**src/rtl/wb_arbiter.sv**
```systemverilog
// rtl/wb_arbiter.sv - writeback arbiter merging ALU, LSU and mul/div results onto the register file write port
module wb_arbiter #(
    parameter int REG_W  = 5,
    parameter int DATA_W = 32,
    parameter int FIFO_D = 2
) (
    input  logic              clk,
    input  logic              rst_n,
    input  logic              alu_valid,
    output logic              alu_ready,
    input  logic [REG_W-1:0]  alu_rd,
    input  logic [DATA_W-1:0] alu_data,
    input  logic              lsu_valid,
    output logic              lsu_ready,
    input  logic [REG_W-1:0]  lsu_rd,
    input  logic [DATA_W-1:0] lsu_data,
    input  logic              md_valid,
    output logic              md_ready,
    input  logic [REG_W-1:0]  md_rd,
    input  logic [DATA_W-1:0] md_data,
    output logic              rf_we,
    output logic [REG_W-1:0]  rf_a3,
    output logic [DATA_W-1:0] rf_wd,
    output logic              wb_busy
);

    localparam int PTR_W = (FIFO_D > 1) ? $clog2(FIFO_D) : 1;
    localparam int CNT_W = $clog2(FIFO_D + 1);
    localparam logic [CNT_W-1:0] CNT_FULL = CNT_W'(FIFO_D);
    localparam logic [CNT_W:0]   CNT_LIM  = (CNT_W + 1)'(FIFO_D);

    logic [CNT_W-1:0]  count_q, count_d;
    logic [PTR_W-1:0]  rd_ptr_q, rd_ptr_d;
    logic [PTR_W-1:0]  wr_ptr_q, wr_ptr_d;
    logic [REG_W-1:0]  fifo_rd_q   [FIFO_D];
    logic [REG_W-1:0]  fifo_rd_d   [FIFO_D];
    logic [DATA_W-1:0] fifo_data_q [FIFO_D];
    logic [DATA_W-1:0] fifo_data_d [FIFO_D];
    logic              rf_we_q, rf_we_d;
    logic [REG_W-1:0]  rf_a3_q, rf_a3_d;
    logic [DATA_W-1:0] rf_wd_q, rf_wd_d;

    logic fifo_full, fifo_empty;
    logic lsu_hs, md_hs;
    logic push_lsu, push_md;
    logic alu_wr, pop;
    logic [PTR_W-1:0] md_slot;

    // Readies look only at the registered count, so a same-cycle pop never frees a slot early.
    always_comb begin
        fifo_full  = (count_q == CNT_FULL);
        fifo_empty = (count_q == '0);
        alu_ready  = !fifo_full;
        lsu_ready  = !fifo_full;
        lsu_hs     = lsu_valid & lsu_ready;
        md_ready   = (({1'b0, count_q} + (CNT_W + 1)'(lsu_hs)) < CNT_LIM);
        md_hs      = md_valid & md_ready;
        push_lsu   = lsu_hs & (lsu_rd != '0);
        push_md    = md_hs & (md_rd != '0);
        alu_wr     = alu_valid & !fifo_full & (alu_rd != '0);
        pop        = !fifo_empty & !alu_wr;
        md_slot    = push_lsu ? (wr_ptr_q + PTR_W'(1)) : wr_ptr_q;
    end

    always_comb begin
        fifo_rd_d   = fifo_rd_q;
        fifo_data_d = fifo_data_q;
        if (push_lsu) begin
            fifo_rd_d[wr_ptr_q]   = lsu_rd;
            fifo_data_d[wr_ptr_q] = lsu_data;
        end
        if (push_md) begin
            fifo_rd_d[md_slot]   = md_rd;
            fifo_data_d[md_slot] = md_data;
        end
        wr_ptr_d = wr_ptr_q + PTR_W'(push_lsu) + PTR_W'(push_md);
        rd_ptr_d = rd_ptr_q + PTR_W'(pop);
        count_d  = count_q + CNT_W'(push_lsu) + CNT_W'(push_md) - CNT_W'(pop);
    end

    // Address and data hold their last values when nothing is written.
    always_comb begin
        rf_we_d = alu_wr | pop;
        rf_a3_d = rf_a3_q;
        rf_wd_d = rf_wd_q;
        if (pop) begin
            rf_a3_d = fifo_rd_q[rd_ptr_q];
            rf_wd_d = fifo_data_q[rd_ptr_q];
        end else if (alu_wr) begin
            rf_a3_d = alu_rd;
            rf_wd_d = alu_data;
        end
    end

    always_ff @(posedge clk or negedge rst_n) begin
        if (!rst_n) begin
            count_q  <= '0;
            rd_ptr_q <= '0;
            wr_ptr_q <= '0;
            rf_we_q  <= 1'b0;
            rf_a3_q  <= '0;
            rf_wd_q  <= '0;
            for (int i = 0; i < FIFO_D; i++) begin
                fifo_rd_q[i]   <= '0;
                fifo_data_q[i] <= '0;
            end
        end else begin
            count_q     <= count_d;
            rd_ptr_q    <= rd_ptr_d;
            wr_ptr_q    <= wr_ptr_d;
            rf_we_q     <= rf_we_d;
            rf_a3_q     <= rf_a3_d;
            rf_wd_q     <= rf_wd_d;
            fifo_rd_q   <= fifo_rd_d;
            fifo_data_q <= fifo_data_d;
        end
    end

    assign rf_we   = rf_we_q;
    assign rf_a3   = rf_a3_q;
    assign rf_wd   = rf_wd_q;
    assign wb_busy = !fifo_empty;

endmodule

```
**config.mk**
```make
export PLATFORM = ihp-sg13g2
export DESIGN_NAME = wb_arbiter
export DESIGN_NICKNAME = d
export VERILOG_FILES = /design/src/rtl/wb_arbiter.sv
export SDC_FILE = /design/constraint.sdc
export NUM_CORES = 1
export LEC_CHECK = 0
export BUFFER_PORTS_ARGS = -buffer_cell sg13g2_buf_4
export CORE_ASPECT_RATIO = 1.5
export CORE_MARGIN = 18
export CORE_UTILIZATION = 29
export DETAILED_ROUTE_END_ITERATION = 16
export PLACE_DENSITY = 0.55
export RECOVER_POWER = 25
export SYNTH_ARGS = -nofsm -noshare
export SYNTH_HDL_FRONTEND = slang
export SYNTH_SLANG_ARGS = --single-unit
export TNS_END_PERCENT = 100
```
**constraint.sdc**
```tcl
create_clock -name clk -period 2.1 [get_ports clk]
set_clock_uncertainty 0.05 [all_clocks]
set_input_delay 0.525 -clock clk [delete_from_list [all_inputs] [get_ports clk]]
set_output_delay 0.525 -clock clk [all_outputs]
set_load 0.005 [all_outputs]
```
### Yosys cells after proc, flatten, opt, wreduce, memory -nomap -nowiden

Cells that the tools add are included.

| cells by class | value |
|---|---|
| multiply operators | 0 |
| equal/unequal tests | 1 |
| divide/modulo/power cells | 0 |
| shifts and indexed selects | 0 |
| $lt $le $gt $ge | 6 |
| add/subtract/negate cells | 8 |
| bitwise operators | 11 |
| muxes and demuxes | 27 |
| reduce and logical (&&, ||, !) cells | 10 |

Operators with widths:

| kind | number |
|---|---|
| $mux W32 | 7 |
| $bwmux W64 | 2 |
| $mux W64 | 2 |
| $demux W32 S1 | 2 |
| $mux W5 | 7 |
| $bwmux W10 | 2 |
| $mux W10 | 2 |
| $reduce_bool A5 Y1 | 3 |
| $demux W5 S1 | 2 |
| $and A1 B1 Y1 | 7 |
| $ge A2 B2 Y1 const B | 3 |
| $not A1 Y2 | 3 |
| $add A2 B1 Y2 | 2 |
| $lt A2 B1 Y1 const B | 2 |
| $add A1 B1 Y1 | 3 |
| $add A2 B1 Y3 | 1 |
| $logic_not A1 Y1 | 3 |
| $lt A3 B2 Y1 const B | 1 |
| $eq A2 B2 Y1 const B | 1 |
| $logic_and A1 B1 Y1 | 2 |
| $logic_not A2 Y1 | 1 |
| $reduce_bool A2 Y1 | 1 |
| $sub A2 B1 Y2 | 1 |
| $add A1 B1 Y1 const B | 1 |
| 2 further kinds | 2 |

| word-level totals | value |
|---|---|
| register bits | 116 |
| memory bits (writable) | 0 |
| bits of input ports | 116 |
| memory bits (read-only) | 0 |
| output and inout bits | 42 |
| logic and storage cells | 73 |
| latch bits | 0 |
| memories kept | 0 |

### Longest topological paths before layout

| logic depth | value |
|---|---|
| depth in word-level cells | 12 |
| mapped depth | 9 |
| depth with buffers taken out | 5 |

### Least setup slack after synthesis

No wires, ideal clock.

| path | value |
|---|---|
| kind | input-to-reg |
| start | input lsu_rd[3] |
| end | register fifo_data_q[33] (netlist name) |
| setup time | 132 ps |
| stages | 8 |
| required time | 1918 ps |
| path slack | 554 ps |
| data arrival time | 1364 ps |
| buffers on the path | 3 |
| path through | nor4_2 a221oi_1 nand2_1 buf_2 and4_1 buf_2 buf_4 a221oi_1 |

| on the way | value |
|---|---|
| word-level cells in the longest chain between the ends | 10 |
| elaborated cells on any way between the ends | 12 |
| classes of those cells | order compare: 2; mux: 6; bitwise: 2; reduce/logical: 2 |

Ends and longest elaborated chain:

| what | line | RTL |
|---|---|---|
| start: declaration | 15 | `input logic [REG_W-1:0] lsu_rd,` |
| $reduce_bool A5 Y1 (*) | 58 | `push_lsu = lsu_hs & (lsu_rd != '0);` |
| $and A1 B1 Y1 (*) | 58 |  |
| $mux W1 | 62 | `md_slot = push_lsu ? (wr_ptr_q + PTR_W'(1)) : wr_ptr_q;` |
| $not A1 Y2 (implied by the code) | 74 | `fifo_data_d[md_slot] = md_data;` |
| $ge A2 B2 Y1 (implied by the code) or $lt A2 B1 Y1 (tied branches) | 74 |  |
| $logic_and A1 B1 Y1 (implied by the code) | 74 |  |
| $mux W32 (implied by the code) | 74 |  |
| $demux W32 S1 | 74 |  |
| $bwmux W64 | 74 |  |
| $mux W64 (*) | 72 | `if (push_md) begin` |
| end signal: assignment | 115 | `fifo_data_q <= fifo_data_d;` |
| end: declaration | 37 | `logic [DATA_W-1:0] fifo_data_q [FIFO_D];` |

Mark *: on every way between the ends. The rest lies on a longest branch, timed or not.
A chain may end at the register's enable or synchronous reset.

### Worst setup path in the final report

| path | value |
|---|---|
| start | register count_q[0] |
| end | output wb_busy |

| on the way | value |
|---|---|
| word-level cells in the longest chain between the ends | 2 |

Ends and longest elaborated chain:

| what | line | RTL |
|---|---|---|
| start: declaration | 32 | `logic [CNT_W-1:0] count_q, count_d;` |
| start signal: assignment | 108 | `count_q <= count_d;` |
| $logic_not A2 Y1 | 52 | `fifo_empty = (count_q == '0);` |
| $logic_not A1 Y1 | 122 | `assign wb_busy = !fifo_empty;` |
| end: declaration | 24 | `output logic wb_busy` |

No other way between the ends.

==> key figures <==
Status
  • Status: complete, but fails checks
  • Failing checks: fanout limit

Clock network
  • Clk buf depth: 3
  • Root buf cell: buf_8
  • CTS tree: built
  • CTS buffer count: 49
  • Worst skew pair latency: 360 ps
  • Hold-fix buffers, CTS: 0
  • Clk slew on worst S/H paths: around 20 ps
  • H-Tree Depth: 5
  • Post CTS Setup Buffer Count: 0
  • Post_cts resized: 0
  • Clock sink count: ~120

Die
  • Tap cells: 0
  • Die Wd: approximately 200 µm
  • Core footprint: between 30,000 and 40,000 µm²
  • Initial Util: 29.4%
  • Die Area: 54,300 µm²
  • Number of I/O pins: 158
  • Overall die height: 277 µm
  • Core Rows: 63

Cells and area
  • ANT cells: 0
  • P&R area growth vs syn: 34.7%
  • Share of cells above drive strength 1: approximately 24%
  • Post-route cell area: 15,100 µm²
  • Most common cell after layout, fill and taps aside: buf_4
  • Most frequent cells in the layout: buf_4 (163), inv_1 (128), dfrbpq_1 (116), buf_1 (80), nand2_1 (79)
  • Final Util: 39.6%
  • Filler Cells Inserted: 2,451
  • Final #Nets: 1,079

Place
  • DP Area: ~14,000 µm²
  • Dpl ws: 154 ps
  • Routability Congestion: between 0.4 and 0.5
  • HPWL Detailed: around 22,000 µm
  • Port Buffers: 157

Setup path
  • Critical path capture point: wb_busy
  • CP Class: flip-flop to primary output
  • Reg2reg path depth: 7
  • Worst-path fanout max: 7
  • Reg2Reg Setup Slack: between 500 and 600 ps
  • Worst Path Required: about 1500 ps
  • Crit. End Element: primary output
  • Critical path launch point: count_q[0]
  • Critical R2R Capture: fifo_data_q[17]
  • CP Launch Type: flip-flop
  • Startpoint of the worst-slack reg-to-reg timing path: count_q[0]
  • WP data arrival: around 1100 ps

Timing
  • Setup_tns: 0 ps
  • Setup ws final: 400 ps
  • RSZ-0062 raised after global routing: false
  • Worst-margin pin slew: about 320 ps
  • Final Critical Period: 1700 ps
  • Final Cycle Share: 80.9%
  • Hold Fails Final Rpt: 0
  • Slew Viols, Final: 0
  • Max-fanout violation count: 1
  • Fmax achieved: roughly 590 MHz
  • Worst slew margin: 87.3%
  • Setup-failing EPs final: 0

Min path
  • Class of the worst hold path: flip-flop to flip-flop
  • Hold Startpoint: fifo_rd_q[9]

Yosys
  • Synth area leader: dfrbpq_1
  • Syn_area_per_cell: around 16 µm²
  • Gate Count Post-Synth: 712
  • Mapped Nets: between 800 and 900
  • Synth area leaders: dfrbpq_1 (51%), a221oi_1 (9.7%), a21oi_1 (6.2%)
  • Seq/Total Area, Yosys: roughly half
  • Syn. warnings: 1
  • Distinct cells, synth: 32
  • Top-area cell type share of the netlist area: 50.8%
  • Post-synthesis cell area: 11,200 µm²
  • Post-synthesis register bit count: 116
  • Ys flop type: dfrbpq_1

Power
  • PwrDens: 735 nW/µm²
  • LEAKAGE: ~1500 nW
  • Peak VDD IR: roughly 16 mV

Detailed routing
  • DRT antenna net count: 0
  • Wire per inst: between 20 and 30 µm
  • 1st-pass router iterations: 4
  • Routed vias/inst: between 5 and 6
  • Vias: roughly 5,600
  • DRT iter0 DRCs: a little over 300
  • Remaining routing DRC violations: 0
  • Total routed wirelength: 28,200 µm

Global routing
  • First-pass GRT wire length: approximately 43,000 µm
  • Grt total ovfl: 0
  • Largest net degree at the start of global routing: 17
  • Tot GR Track Use: approximately 7%
  • Antenna violations before repair: 0
  • Vias in the first global route: roughly 6,000

Job
  • Max-cap violations: 0
[worst max-delay path, stage by stage, from the launching register on]
cell	delay, ps
dfrbpq_1	290
nor2_1	300
inv_1	80
buf_4	90
[kinds of logic (layout without fill, tap and decap cells)]
family / Yosys count / count (layout) / share of synthesized area (%)
flops: 116 / 116 / 50.8
compound gates: 203 / 203 / 20.4
simple gates: 215 / 215 / 15.7
xor+xnor: 5 / 5 / 0.649
buf+inv: 173 / 434 / 12.5
[power by group]
part | total [mW] | internal, mW | switching (mW)
registers | 4.78 | 4.40 | 0.373
clock network | 3.20 | 2.27 | 0.925
logic | 3.11 | 1.47 | 1.64
[per-layer routing]
metal	global-route usage, %	routed length (µm)	part of all wire (%)
Metal3	10.6	11900	42
Metal2	18.2	15800	56
Metal5	0	0	0
Metal4	0.0817	509	1.8
[how the worst min path moves through the flow]
stage | to | slack, ps | depth (start not counted)
after floorplan | fifo_data_q[31] | 230 | 2
final | fifo_rd_q[9] | 250 | 2
after CTS | rf_wd[4] | 230 | 3
after global placement | fifo_data_q[36] | 240 | 2
after global routing | rf_wd[7] | 220 | 3
after detailed placement | fifo_rd_q[9] | 240 | 2
[cell usage after synthesis, types with 3 or more instances]
master	instances
or4_2	4
buf_16	4
nand2_1	79
nand3b_1	3
a21oi_2	3
o21ai_1	44
nand3_1	4
buf_2	11
buf_1	28
a21o_1	3
inv_1	116
buf_4	5
dfrbpq_1	116
xor2_1	3
a21oi_1	77
nor2_1	75
nand2b_1	38
buf_8	8
a221oi_1	75
[area by class of cell]
type / count / area, µm² / area share (%)
Timing Repair Buffer: 256 / 3060 / 20.3
Multi-Input combinational cell: 423 / 4110 / 27.3
Clock buffer: 49 / 1500 / 9.97
Sequential cell: 116 / 5680 / 37.7
Inverter: 117 / 650 / 4.31
Clock inverter: 12 / 65.3 / 0.433
[registers in the layout, indices dropped and copies added, names as in the netlist]
name,cells
fifo_rd_q,10
rf_wd,32
rf_we,1
wr_ptr_q,1
fifo_data_q,64
rf_a3,5
rd_ptr_q,1
count_q,2
[per-stage QoR]
step	instances	hold WS (ps)	power, mW
final	973	245	11.1
after global routing	973	224	11.8
after CTS	973	233	11.2
after detailed placement	912	239	7.94
after global placement	912	237	7.89
after floorplan	712	226	6.76
Note: power is estimated with default switching activity, not from simulation.
